<file path="config.mk">
export PLATFORM = asap7
export DESIGN_NAME = umi_arbiter
export DESIGN_NICKNAME = d
export VERILOG_FILES = /design/src/rtl/umi_arb_pkg.sv /design/src/rtl/umi_arb_agecnt.sv /design/src/rtl/umi_arbiter.sv
export SDC_FILE = /design/constraint.sdc
export NUM_CORES = 1
export LEC_CHECK = 0
export BUFFER_PORTS_ARGS = -buffer_cell BUFx2_ASAP7_75t_R
export CORE_AREA = 1 1 41.9 42.1
export CORNER = BC
export DETAILED_ROUTE_END_ITERATION = 10
export DIE_AREA = 0 0 42.9 43.1
export PLACE_DENSITY = 0.39
export SLEW_MARGIN = 5
export SYNTH_ARGS = -nofsm -noshare
export SYNTH_HDL_FRONTEND = slang
export SYNTH_SLANG_ARGS = --single-unit
</file>
<file path="constraint.sdc">
# times in ps, capacitances in fF
create_clock -name clk -period 510 [get_ports clk]
set_input_delay 0 -clock clk [delete_from_list [all_inputs] [get_ports clk]]
set_output_delay 0 -clock clk [all_outputs]
set_load 5 [all_outputs]
</file>
<file path="src/rtl/umi_arb_pkg.sv">
// Shared definitions for the UMI arbiter: the EOM bit position in the command and the lock state encoding.
package umi_arb_pkg;
  localparam int UMI_EOM_BIT = 22;

  typedef enum logic {
    IDLE   = 1'b0,
    LOCKED = 1'b1
  } arb_state_e;
endpackage

</file>
<file path="src/rtl/umi_arb_agecnt.sv">
// Saturating per-input age counter; starved is high once the input has waited AGEMAX cycles.
module umi_arb_agecnt #(
  parameter int AGEW   = 4,
  parameter int AGEMAX = 15
) (
  input  logic clk,
  input  logic reset,
  input  logic waiting,
  input  logic clear,
  output logic starved
);
  logic [AGEW-1:0] age;

  always_ff @(posedge clk) begin
    if (reset)
      age <= '0;
    else if (clear)
      age <= '0;
    else if (waiting && age != AGEW'(AGEMAX))
      age <= age + 1'b1;
  end

  assign starved = (age == AGEW'(AGEMAX));
endmodule

</file>
<file path="src/rtl/umi_arbiter.sv">
// Packet-aware N:1 UMI arbiter: fixed priority, grant held until EOM, one registered output stage.
// Starvation aging is compiled in only when UMI_ARBITER_AGING_EN is defined.
module umi_arbiter
  import umi_arb_pkg::*;
#(
  parameter int N      = 2,
  parameter int CW     = 32,
  parameter int AW     = 64,
  parameter int DW     = 256,
  parameter int AGEW   = 4,
  parameter int AGEMAX = 15
) (
  input  logic          clk,
  input  logic          reset,
  input  logic [N-1:0]  umi_in_valid,
  input  logic [N*CW-1:0] umi_in_cmd,
  input  logic [N*AW-1:0] umi_in_dstaddr,
  input  logic [N*AW-1:0] umi_in_srcaddr,
  input  logic [N*DW-1:0] umi_in_data,
  output logic [N-1:0]  umi_in_ready,
  output logic          umi_out_valid,
  output logic [CW-1:0] umi_out_cmd,
  output logic [AW-1:0] umi_out_dstaddr,
  output logic [AW-1:0] umi_out_srcaddr,
  output logic [DW-1:0] umi_out_data,
  input  logic          umi_out_ready,
  output logic [N-1:0]  arb_owner,
  output logic          arb_locked
);
  arb_state_e state_q, state_d;
  logic [N-1:0]  owner_q, owner_d;
  logic [N-1:0]  win, pool, acc_vec, starved;
  logic          load_ok, acc, found;
  logic [CW-1:0] mux_cmd;
  logic [AW-1:0] mux_dst, mux_src;
  logic [DW-1:0] mux_data;

  assign load_ok = ~umi_out_valid | umi_out_ready;

`ifdef UMI_ARBITER_AGING_EN
  for (genvar i = 0; i < N; i++) begin : g_age
    umi_arb_agecnt #(.AGEW(AGEW), .AGEMAX(AGEMAX)) u_age (
      .clk     (clk),
      .reset   (reset),
      .waiting (umi_in_valid[i] & ~acc_vec[i]),
      .clear   (~umi_in_valid[i] | acc_vec[i]),
      .starved (starved[i])
    );
  end
`else
  logic unused_age_cfg;
  assign starved        = '0;
  assign unused_age_cfg = ^{32'(AGEW), 32'(AGEMAX)};
`endif

  // Locked: only the owner may win, even while it bubbles.
  always_comb begin
    win   = '0;
    found = 1'b0;
    pool  = (|(umi_in_valid & starved)) ? (umi_in_valid & starved) : umi_in_valid;
    if (state_q == LOCKED) begin
      win = owner_q;
    end else begin
      for (int i = 0; i < N; i++) begin
        if (pool[i] && !found) begin
          win[i] = 1'b1;
          found  = 1'b1;
        end
      end
    end
  end

  assign umi_in_ready = win & {N{load_ok & ~reset}};
  assign acc_vec      = umi_in_ready & umi_in_valid;
  assign acc          = |acc_vec;

  always_comb begin
    mux_cmd  = '0;
    mux_dst  = '0;
    mux_src  = '0;
    mux_data = '0;
    for (int i = 0; i < N; i++) begin
      if (win[i]) begin
        mux_cmd  = umi_in_cmd[i*CW +: CW];
        mux_dst  = umi_in_dstaddr[i*AW +: AW];
        mux_src  = umi_in_srcaddr[i*AW +: AW];
        mux_data = umi_in_data[i*DW +: DW];
      end
    end
  end

  always_comb begin
    state_d = state_q;
    owner_d = owner_q;
    if (acc) begin
      if (mux_cmd[UMI_EOM_BIT]) begin
        state_d = IDLE;
        owner_d = '0;
      end else begin
        state_d = LOCKED;
        owner_d = win;
      end
    end
  end

  always_ff @(posedge clk) begin
    if (reset) begin
      state_q       <= IDLE;
      owner_q       <= '0;
      umi_out_valid <= 1'b0;
    end else begin
      state_q <= state_d;
      owner_q <= owner_d;
      if (load_ok)
        umi_out_valid <= acc;
    end
  end

  // Payload needs no reset; it is qualified by umi_out_valid.
  always_ff @(posedge clk) begin
    if (acc) begin
      umi_out_cmd     <= mux_cmd;
      umi_out_dstaddr <= mux_dst;
      umi_out_srcaddr <= mux_src;
      umi_out_data    <= mux_data;
    end
  end

  assign arb_locked = (state_q == LOCKED);
  assign arb_owner  = owner_q;
endmodule

</file>
# Word level (Yosys, flattened, before mapping)
# Index checks and enable logic that the tools add are counted.
[totals] regBits=420 out_inout_bits=422 word_cells=30
[classes] muxes=14 n_bitwise=6 reduce_logical=3
[op_table] op="$mux 256" count=2
[op_table] op="$mux 64" count=4
[op_table] op="$mux 32" count=2
[op_table] op="$and 2x2->2" count=2
[op_table] op="$mux 1" count=4
[op_table] op="$mux 2" count=2
[op_table] op="$not 1->1" count=2
[op_table] op="$reduce_or 2->1" count=1
[op_table] op="$and 1x1->1" count=1
[op_table] op="$logic_and 1x1->1" count=1
[op_table] op="$logic_not 1->1" count=1
[op_table] op="$or 1x1->1" count=1

# Longest topological paths before layout
# Gate-level depths: netlist (run 1).
[logic_depth] ltp_word=9 ltp_mapped=8 ltp_nobuf=5

# Worst setup path before layout (run 1)
# OpenSTA, ideal clock, no wires.
[synth_timing] kind="register to register" startpoint="register state_q (netlist: arb_locked)" endpoint="register umi_out_data[154]" arrival_time_ps=196.3 t_required_ps=494.9 setup_slack_ps=298.7 path_stages_with_launch=9 path_buffers=3 synth_period_minus_slack_ps=211.3 cell_sequence="DFFHQNx1 INVx2 OA31x2 BUFx3 BUFx4f BUFx3 AND3x1 AO21x1 OA21x2"
[synth_via] elab_chain_cells=4
[synth_lines] item="start: declaration" line_no="umi_arbiter.sv:30" source="arb_state_e state_q, state_d;"
[synth_lines] item="start signal: assignment" line_no="umi_arbiter.sv:112" source="state_q <= state_d;"
[synth_lines] item="$mux 2 *" line_no="umi_arbiter.sv:61" source="if (state_q == LOCKED) begin"
[synth_lines] item="$and 2x2->2" line_no="umi_arbiter.sv:73" source="assign umi_in_ready = win & {N{load_ok & ~reset}};"
[synth_lines] item="$and 2x2->2" line_no="umi_arbiter.sv:74" source="assign acc_vec = umi_in_ready & umi_in_valid;"
[synth_lines] item="$reduce_or 2->1" line_no="umi_arbiter.sv:75" source="assign acc = |acc_vec;"
[synth_lines] item="end signal: assignment" line_no="umi_arbiter.sv:125" source="umi_out_data <= mux_data;"
[synth_lines] item="end: declaration" line_no="umi_arbiter.sv:25" source="output logic [DW-1:0] umi_out_data,"
# Every way passes the cells marked *; elsewhere a longest branch is shown, timed or not.
# A chain may end at the register's enable or synchronous reset.

# Worst setup path in the final report (run 1)
[layout_timing] startpoint="register state_q (netlist: arb_locked)" endpoint="output umi_in_ready[1]"
[layout_via] elab_chain_cells=2
[layout_lines] item="$mux 2" line_no="umi_arbiter.sv:61"
[layout_lines] item="$and 2x2->2" line_no="umi_arbiter.sv:73"
[layout_lines] item="end: declaration" line_no="umi_arbiter.sv:20" source="output logic [N-1:0] umi_in_ready,"
# Every way passes these cells.

==> results of run 1 <==
kinds of logic after synthesis:
group | count (synthesis)
simple gates | 429
flops | 420
compound gates | 1257
buf+inv | 698
per-layer routing:
layer | vias to the layer above | share of wire [%] | GRT usage (%)
M1 | 15349 | - | -
M2 | 20737 | 36 | 20.53
M3 | 2739 | 44 | 17.93
M4 | 869 | 13 | 5.492
M5 | 2 | 7.4 | 4.149
M6 | 2 | 0 | 0
M7 | - | 0 | 0
Yosys cell counts:
master	count
AO21x1	834
INVx1	421
DFFHQNx1	420
OA21x2	417
AND3x1	416
BUFx2	232
BUFx3	42
AND2x2	4
NAND2x1	3
NOR2x1	3
OAI21x1	2
OR3x1	2
AO221x1	1
AOI21x1	1
BUFx4f	1
BUFx6f	1
INVx2	1
OA211x2	1
OA31x2	1
OR2x2	1
cell type report:
cell class / count / share of cell area (%)
multi-input combinational: 1686 / 27.75
sequential: 420 / 22.06
timing repair buffer: 3217 / 42.71
tap: 378 / 1.985
inverter: 422 / 3.327
clock buffer: 40 / 1.938
clock inverter: 8 / 0.2232
metrics by stage:
step                      worst slack, ps  hold slack (ps)  utilization, %  cells
after floorplan                     298.7            4.834               -   2804
after global placement              215.7            25.84           24.32   4232
after detailed placement            215.3            24.64           24.32   4232
after CTS                           141.0           -66.96           28.81   5140
after global routing                137.1           -29.77           33.36   6171
final                               154.8           -26.58           33.36   6171
power by group:
part | switching [mW] | internal [mW] | leakage, nW
Clock | 0.511 | 0.611 | 11.3
Sequential | 0.103 | 1.87 | 63.1
Combinational | 1.83 | 1.83 | 252
Total | 2.45 | 4.31 | 327
how the worst min path moves through the flow:
| stage | start | end | cells past startpoint |
|---|---|---|---|
| 3_3_place_gp | reset | arb_locked | 3 |
| 2_1_floorplan | reset | arb_locked | 2 |
| 3_5_place_dp | reset | arb_locked | 3 |
| 6_report | umi_in_data[74] | umi_out_data[74] | 6 |
| 4_1_cts | umi_in_dstaddr[73] | umi_out_dstaddr[9] | 3 |
| 5_1_grt | umi_in_data[99] | umi_out_data[99] | 6 |
flip-flops by register name (all words and copies together) (netlist names):
register and flops:
arb_locked 1, umi_out_dstaddr 64, umi_out_data 256, arb_owner 2, umi_out_srcaddr 64, umi_out_valid 1
umi_out_cmd 32
critical path: stages, from the launching register on:
cell      delay (ps)
DFFHQNx1          52
INVx2             11
OR3x1             26
NAND2x2           55
BUFx3             59
AND2x2            28
BUFx2             20
repair_timing:
| action | CTS | global route |
|---|---|---|
| hold buffers | 860 | 1029 |
| setup endpoints to repair | 0 | 0 |
| hold endpoints to repair | 420 | 420 |
==> impl_metrics.csv, run 1 <==
group,metric,value,unit
cells_and_area,area_growth_syn_to_layout,75.87,%
synthesis,synth_comb_area_leader,"compound AO/OA/AOI/OAI gates",
synthesis,netlist-cell-type-count,20,
floorplanning,ios,1259,
synthesis,synthCells,2804,
placed_design,gp_congestion,0.6008,
floorplanning,dieArea,1849,um2
setup_path,r2r_cells,11,
clock_tree,cts-root-buf,"BUFx8",
route,drtIter0Drc,636,
pwr,p_leak,326.8,nW
clock_tree,cts_htree_levels,1,
sta,slew_headroom,14.35,%
outcome,violations,"negative hold slack",
sta,min_period_over_period,69.64,%
route,vias,39698,
route,detail_route.wl_per_cell,2.653,um
synthesis,synth_compound_area_share,36.86,%
clock_tree,insertion_delay,79,ps
setup_path,path_max_fanout,55,
cells_and_area,final_common_cell,"BUFx2",
cells_and_area,layout_common_cells,"BUFx2, AO21x1, INVx1, DFFHQNx1, OA21x2",
setup_path,crit_arrival,355,ps
job,maxCapViolCount,0,
synthesis,syn_area_per_cell,0.1126,um2
global_routing,grt_pass1_vias,32222,
floorplanning,core_area,1664,um2
synthesis,syn-cell-area,315.7,um2
route,firstDrtPassIters,4,
global_routing,overflow,0,
route,wl_m3,7151,um
setup_path,crit_path_start_kind,"register",
clock_tree,path_clk_slew,16,ps
setup_path,crit_start,"arb_locked",
min_path,hp-class,"in2reg",
synthesis,synth.area.top_cells,"DFFHQNx1, AO21x1, OA21x2, AND3x1, INVx1",
placed_design,port_buffers,1258,
floorplanning,die_w,42.90,um
sta,whs,-26.58,ps
cells_and_area,register_area,122.5,um2
clock_tree,post-cts-setup-buffers,0,
setup_path,worstReg2RegEnd,"umi_out_data[73]",
cells_and_area,drive_gt1_share,63.78,%
setup_path,regToRegStartpoint,"arb_locked",
sta,finalHoldViolCount,376,
route,drc,0,
sta,finalSetupViolations,0,
clock_tree,cts_buffer_depth,3,
sta,skew,10.86,ps
synthesis,synth.largest_area_cell,"DFFHQNx1",
setup_path,r2r_slack,162,ps
pwr,p_per_area,12170,nW/um2
setup_path,critPathKind,"reg2out",
cells_and_area,fin_area,555.2,um2
global_routing,grt_pass1_wl,21540,um
cells_and_area,multiInputGateArea,154.1,um2
route,wl_m4,2169,um
pwr,finalPower,6.757,mW
clock_tree,clock_sinks,420,
route,wl,16370,um
sta,slew_viol_final,0,
floorplanning,start_util,18.97,%
sta,fin_setup_tns,0,ps
setup_path,critical_path_required,510,ps
cells_and_area,nets,6610,
synthesis,synthAdderAreaFrac,0,%
placed_design,post-dp-hpwl,12060,um
route,ant_nets,0,
cells_and_area,fill_cells,8825,
floorplanning,die_h,43.10,um
route,vias_per_cell,6.433,
sta,period_needed,355.2,ps
clock_tree,cts_resized,0,
outcome,status,"complete, but fails checks",
cells_and_area,diodes,0,
placed_design,placed_cell_area,404.8,um2
synthesis,synth-xor-area-share,0,%
route,m2_length,5837,um
sta,rsz0062_at_grt,"no",
pwr,peakVddDrop,0.003922,V
global_routing,grt.total_usage,9.738,%
clock_tree,cts_tree,"built",
clock_tree,cts_made_buffers,26,
global_routing,grt_max_degree,123,
synthesis,yosysSeqAreaShare,38.80,%
floorplanning,rows,151,
synthesis,synth_top_cell_area_share,38.80,%
synthesis,synth.ff_latch_count,420,
synthesis,synth_warnings,1,
synthesis,synthSimpleGateAreaFrac,11.89,%
synthesis,syn_nets,3641,
setup_path,cp-endpoint,"umi_in_ready[1]",
sta,tightest_slew,274.1,ps
setup_path,end_kind,"output port",
sta,fmax,2.816,GHz
Note: power is estimated with default switching activity, not from simulation.
==> run 2: changes to the inputs <==
--- a/config.mk
+++ b/config.mk
@@ -5,12 +5,13 @@
 export SDC_FILE = /design/constraint.sdc
 export NUM_CORES = 1
 export LEC_CHECK = 0
+export ABC_AREA = 1
 export BUFFER_PORTS_ARGS = -buffer_cell BUFx2_ASAP7_75t_R
-export CORE_AREA = 1 1 41.9 42.1
+export CORE_AREA = 1 1 41.7 41.9
 export CORNER = BC
 export DETAILED_ROUTE_END_ITERATION = 10
-export DIE_AREA = 0 0 42.9 43.1
-export PLACE_DENSITY = 0.39
+export DIE_AREA = 0 0 42.7 42.9
+export PLACE_DENSITY = 0.42
 export SLEW_MARGIN = 5
 export SYNTH_ARGS = -nofsm -noshare
 export SYNTH_HDL_FRONTEND = slang
==> constraint.sdc (replaced) <==
# times in ps, capacitances in fF
create_clock -name clk -period 360 [get_ports clk]
set_input_delay 0 -clock clk [delete_from_list [all_inputs] [get_ports clk]]
set_output_delay 0 -clock clk [all_outputs]
set_load 5 [all_outputs]
==> run 2 against run 1 <==
- the flow still finishes with violations (negative hold slack)
- sequential cell count unchanged
- register-to-register slack worse by 130 ps
- worst hold slack worse by 7.6 ps
- global-route usage is 0.92 points lower
- cell count grew 11%
- core utilization rose by 3.9 points
- critical endpoint is now umi_out_srcaddr[21]
==> impl_metrics.csv, run 2 <==
group,metric,value,unit
setup_path,crit_start,"arb_locked",
floorplanning,core_area,1658,um2
global_routing,grt_pass1_vias,32726,
setup_path,worstReg2RegEnd,"umi_out_srcaddr[21]",
clock_tree,post-cts-setup-buffers,0,
setup_path,r2r_cells,9,
cells_and_area,diodes,0,
clock_tree,cts_made_buffers,27,
job,maxCapViolCount,0,
sta,tightest_slew,181.6,ps
sta,skew,8.580,ps
cells_and_area,layout_common_cells,"BUFx2, NAND2x1, INVx1, OAI21x1",
clock_tree,cts_resized,0,
sta,whs,-34.19,ps
sta,fmax,3.036,GHz
synthesis,synthArstFlopShare,0,%
sta,finalSetupViolations,0,
sta,finalHoldViolCount,419,
route,ant_nets,0,
synthesis,synthCells,3184,
cells_and_area,final_common_cell,"BUFx2",
placed_design,port_buffers,1258,
clock_tree,insertion_delay,76,ps
global_routing,grt_pass1_wl,19650,um
sta,fin_setup_tns,0,ps
cells_and_area,finalNonFillerCells,6838,
synthesis,synth.most_common_cell,"NAND2x1",
floorplanning,die_w,42.70,um
placed_design,post-dp-hpwl,11410,um
cells_and_area,fin_area,617.9,um2
placed_design,pre_cts_ws,73.37,ps
setup_path,regToRegStartpoint,"arb_locked",
cells_and_area,nets,7278,
min_path,hp-class,"in2reg",
clock_tree,cts_htree_levels,1,
synthesis,synth_warnings,1,
setup_path,cp.depth,9,
synthesis,synth.ff_latch_count,420,
setup_path,crit_path_frequent_cell,"BUFx2",
cells_and_area,top_regs,"umi_out_data x256, umi_out_dstaddr x64, umi_out_srcaddr x64",
setup_path,cpPeakStageDelay,62,ps
cells_and_area,area_growth_syn_to_layout,71.76,%
clock_tree,cts-root-buf,"BUFx8",
floorplanning,dieArea,1832,um2
sta,min_period_over_period,91.48,%
route,detail_route.wl_per_cell,2.117,um
setup_path,critical_path.top_delay_family,"buffers and inverters",
placed_design,placed_cell_area,454.1,um2
clock_tree,postCtsHoldBufs,953,
synthesis,synth.area.top_cells,"DFFHQNx1, NAND2x1, OAI21x1, NOR2x1, AO21x1",
synthesis,synthFlopType,"DFFHQNx1",
pwr,p_per_area,15770,nW/um2
cells_and_area,fin_util,37.28,%
pwr,finalPower,9.743,mW
placed_design,gp_congestion,0.6034,
synthesis,yosysSeqAreaShare,34.04,%
synthesis,synth.largest_area_cell,"DFFHQNx1",
synthesis,syn_nets,4021,
route,wl,14480,um
global_routing,overflow,0,
floorplanning,rows,151,
cells_and_area,regMostFlops,"umi_out_data",
setup_path,crit_slowest_cell,"DFFHQNx1",
cells_and_area,fill_cells,9124,
sta,slew_viol_final,0,
min_path,hold_depth,6,
synthesis,netlist-cell-type-count,21,
sta,worst_slack,30.67,ps
global_routing,grt.total_usage,8.816,%
cells_and_area,drive_gt1_share,54.47,%
sta,slew_headroom,43.26,%
sta,period_needed,329.3,ps
setup_path,cp-endpoint,"umi_out_srcaddr[21]",
clock_tree,clock_sinks,420,
global_routing,grt_max_degree,73,
setup_path,worstPathCellList,"OAI21x1 > NAND2x2 > BUFx6f > NOR2x1 > BUFx2 > AO21x1 > BUFx2 > OAI21x1 > BUFx2",
setup_path,path_max_fanout,67,
route,firstDrtPassIters,4,
pwr,p_leak,367.0,nW
route,vias,38909,
setup_path,critical_path_required,427,ps
route,drc,0,
outcome,violations,"negative hold slack",
setup_path,r2r_slack,31,ps
synthesis,syn-cell-area,359.8,um2
setup_path,critPathKind,"reg2reg",
clock_tree,path_clk_slew,16,ps
setup_path,end_kind,"register",
synthesis,synth_top_cell_area_share,34.04,%
cells_and_area,largest_register_ff_count,256,
clock_tree,cts_buffer_depth,3,
setup_path,crit_path_start_kind,"register",
setup_path,cp_num_buf_inv,4,
floorplanning,ios,1259,
floorplanning,start_util,21.70,%
floorplanning,die_h,42.90,um
clock_tree,cts_tree,"built",
route,vias_per_cell,5.690,
outcome,status,"complete, but fails checks",
synthesis,synth.top_cells.by_count,"NAND2x1, INVx1, OAI21x1",
placed_design,place_inst,4696,
route,drtIter0Drc,424,
synthesis,syn_area_per_cell,0.1130,um2
pwr,peakVddDrop,0.005099,V
sta,rsz0062_at_grt,"no",
setup_path,crit_arrival,396,ps
run 2: how the worst min path moves through the flow:
stage / endpoint / slack (ps) / from
6_report: umi_out_data[112] / -34 / umi_in_data[112]
5_1_grt: umi_out_data[65] / -41 / umi_in_data[65]
4_1_cts: umi_out_data[174] / -69 / umi_in_data[430]
3_5_place_dp: umi_out_valid / 10 / reset
3_3_place_gp: umi_out_valid / 10 / reset
2_1_floorplan: umi_out_valid / -5 / reset
run 2: layout make-up:
| class | count | area [um2] | share of cell area (%) |
|---|---|---|---|
| timing repair buffer | 3459 | 257.3 | 41.64 |
| multi-input combinational | 2107 | 197.2 | 31.91 |
| sequential | 420 | 122.5 | 19.82 |
| inverter | 426 | 18.75 | 3.034 |
| tap | 378 | 11.02 | 1.784 |
| clock buffer | 41 | 10.47 | 1.694 |
| clock inverter | 7 | 0.6853 | 0.1109 |
run 2: power by group:
group	internal (mW)	leakage (nW)	switching (mW)	total (mW)
Clock	0.828	10.8	0.706	1.53
Combinational	2.38	290	3.00	5.38
Sequential	2.68	66.5	0.145	2.83
Total	5.89	367	3.85	9.74
run 2: cells by family (layout without fill, tap and decap cells):
group | count (synthesis) | count (layout) | synth area share, %
flip-flops | 420 | 420 | 34.04
AO/OA/AOI/OAI | 840 | 840 | 23.89
AND/OR/NAND/NOR | 1267 | 1267 | 30.90
buffers and inverters | 657 | 3933 | 11.17
run 2: worst reg2reg max path, stage by stage (launching register included):
cell and delay, ps:
DFFHQNx1 62, OAI21x1 25, NAND2x2 41, BUFx6f 44, NOR2x1 74, BUFx2 19, AO21x1 16, BUFx2 16
OAI21x1 8, BUFx2 16
run 2: per-layer routing:
metal / part of all wire [%] / vias to the layer above / wire length [um] / global-route usage (%)
M5: 9.4 / 10 / 1362 / 5.325
M2: 35 / 19697 / 5009 / 17.89
M6: 0 / 2 / 0 / 0
M4: 14 / 800 / 2024 / 5.567
M3: 42 / 2131 / 6077 / 15.23
M7: 0 / - / 0 / 0
M1: - / 16269 / - / -
==> run 3: changes to the inputs <==
==> constraint.sdc (replaced) <==
# times in ps, capacitances in fF
create_clock -name clk -period 370 [get_ports clk]
set_input_delay 18.5 -clock clk [delete_from_list [all_inputs] [get_ports clk]]
set_output_delay 18.5 -clock clk [all_outputs]
set_load 5 [all_outputs]
==> run 3 against run 2 <==
- the run still ends with negative hold slack unresolved
- non-clock buffer count decreased by 15
- largest power group unchanged
- critical path type unchanged
- clock power about the same
- critical path depth down 1
- die area unchanged
- cell area decreased by 0.18%
- power shrank 2.1%
- cell count is 0.22% lower
- core utilization fell by 0.069 points
==> impl_metrics.csv, run 3 (synthesis gave the netlist of run 2 again) <==
group,metric,value,unit
cells_and_area,fill_cells,9134,
min_path,hold_end,"arb_owner[1]",
global_routing,grt_pass1_vias,32397,
cells_and_area,fin_util,37.21,%
cells_and_area,top_regs,"umi_out_data x256, umi_out_dstaddr x64, umi_out_srcaddr x64",
pwr,peakVddDrop,0.004563,V
floorplanning,rows,151,
job,maxCapViolCount,0,
global_routing,overflow,0,
placed_design,gp_congestion,0.6008,
placed_design,place_inst,4686,
setup_path,worstReg2RegEnd,"umi_out_data[68]",
setup_path,critPathKind,"reg2reg",
clock_tree,cts_made_buffers,27,
floorplanning,die_w,42.70,um
floorplanning,dieArea,1832,um2
route,drtIter0Drc,404,
cells_and_area,layout_common_cells,"BUFx2, NAND2x1, INVx1, OAI21x1",
pwr,p_seq_share,28.8,%
clock_tree,cts_htree_levels,1,
route,vias_per_cell,5.666,
route,firstDrtPassIters,4,
sta,rsz0062_at_grt,"no",
route,wl,14480,um
outcome,status,"complete, but fails checks",
setup_path,regToRegStartpoint,"arb_locked",
sta,skew,8.737,ps
setup_path,crit_start,"arb_locked",
pwr,p_int,5.788,mW
setup_path,r2r_slack,10,ps
route,ant_nets,0,
floorplanning,die_h,42.90,um
pwr,swShare,39.31,%
global_routing,grt_max_degree,84,
sta,min_period_over_period,97.39,%
clock_tree,cts_tree,"built",
cells_and_area,area_growth_syn_to_layout,71.45,%
cells_and_area,largest_register_ff_count,256,
pwr,clkPwrFrac,16.4,%
sta,finalSetupViolations,0,
cells_and_area,nets,7263,
placed_design,pre_cts_ws,89.82,ps
min_path,min-delay-start,"umi_in_cmd[54]",
cells_and_area,final_common_cell,"BUFx2",
clock_tree,cts-root-buf,"BUFx8",
sta,tightest_slew,246.1,ps
setup_path,crit_arrival,438,ps
sta,fmax,2.775,GHz
pwr,pwr-share-comb,54.8,%
pwr,p_leak,365.8,nW
outcome,violations,"negative hold slack",
placed_design,port_buffers,1258,
min_path,hp-class,"in2reg",
clock_tree,path_clk_slew,13,ps
setup_path,critical_path_required,448,ps
clock_tree,cts_buffer_depth,3,
route,drc,0,
global_routing,grt.total_usage,8.802,%
sta,period_needed,360.3,ps
sta,finalHoldViolCount,416,
sta,slew_viol_final,0,
clock_tree,insertion_delay,79,ps
route,vias,38657,
sta,slew_headroom,23.11,%
floorplanning,ios,1259,
pwr,p_per_area,15460,nW/um2
cells_and_area,fin_area,616.8,um2
placed_design,placed_cell_area,452.8,um2
clock_tree,clock_sinks,420,
route,detail_route.wl_per_cell,2.123,um
floorplanning,core_area,1658,um2
sta,worst_slack,9.668,ps
cells_and_area,diodes,0,
setup_path,end_kind,"register",
global_routing,grt_pass1_wl,19590,um
floorplanning,start_util,21.70,%
sta,fin_setup_tns,0,ps
cells_and_area,drive_gt1_share,54.37,%
sta,whs,-16.55,ps
placed_design,post-dp-hpwl,11350,um
cells_and_area,finalNonFillerCells,6823,
setup_path,r2r_cells,8,
min_path,hold_depth,6,
cells_and_area,regMostFlops,"umi_out_data",
pwr,p_sw,3.750,mW
clock_tree,cts_resized,0,
setup_path,path_max_fanout,67,
setup_path,crit_path_start_kind,"register",
[run 3: cell count changes in the layout (fill, tap and decap cells not counted)]
cell / change
BUFx24: -2
BUFx12: +8
BUFx4f: +1
INVx3: -2
BUFx3: -2
BUFx2: -9
INVx5: -1
BUFx6f: -8
[run 3: power by group through the flow]
stage	combinational (mW)	sequential (mW)	clock, mW
after floorplan	2.92	2.80	0
after global placement	4.08	2.81	0
after detailed placement	4.07	2.81	0
after CTS	4.62	2.75	1.61
after global routing	5.48	2.77	1.65
final	5.23	2.75	1.56
[run 3: what timing repair did]
action,in CTS,in global routing
endpoints found under the hold margin,420,420
setup buffers,0,0
hold buffers,948,1141
[run 3: worst max-delay path by stage]
stage                              endpoint  slack (ps)  cells after the start
after floorplan              umi_out_cmd[0]         169                      9
after global routing       umi_out_data[61]          11                      8
after CTS                   umi_in_ready[1]          22                      5
after detailed placement  umi_out_data[156]          90                      8
after global placement     umi_out_data[57]          86                      7
final                      umi_out_data[68]          10                      8
[run 3: area by class of cell]
| class | count | area [um2] | share of cell area, % |
|---|---|---|---|
| clock buffer | 44 | 11.28 | 1.830 |
| clock inverter | 4 | 0.4374 | 0.07091 |
| inverter | 426 | 18.75 | 3.040 |
| multi-input combinational | 2107 | 197.2 | 31.97 |
| sequential | 420 | 122.5 | 19.86 |
| tap | 378 | 11.02 | 1.787 |
| timing repair buffer | 3444 | 255.6 | 41.44 |
[run 3: stage by stage]
stage                     power, mW  hold slack, ps
after floorplan               5.718           13.23
after global placement        6.886           28.74
after detailed placement      6.882           28.96
after CTS                     8.974          -50.92
after global routing          9.899          -24.27
final                         9.539          -16.55
[run 3: routing by layer]
metal	routed length (um)	up-vias	track usage [%]
M1	-	16239	-
M2	4911	19520	17.49
M3	6158	2095	15.50
M4	2090	803	5.590
M5	1322	0	5.310
M6	0	0	0
M7	0	-	0
[run 3: critical path: stages (launching register included)]
cell      delay, ps
DFFHQNx1         62
AND2x4           21
NOR2x2           15
NOR3x1           15
NOR2x2           40
BUFx24           42
NAND2x1          40
OAI21x1          12
BUFx2            20
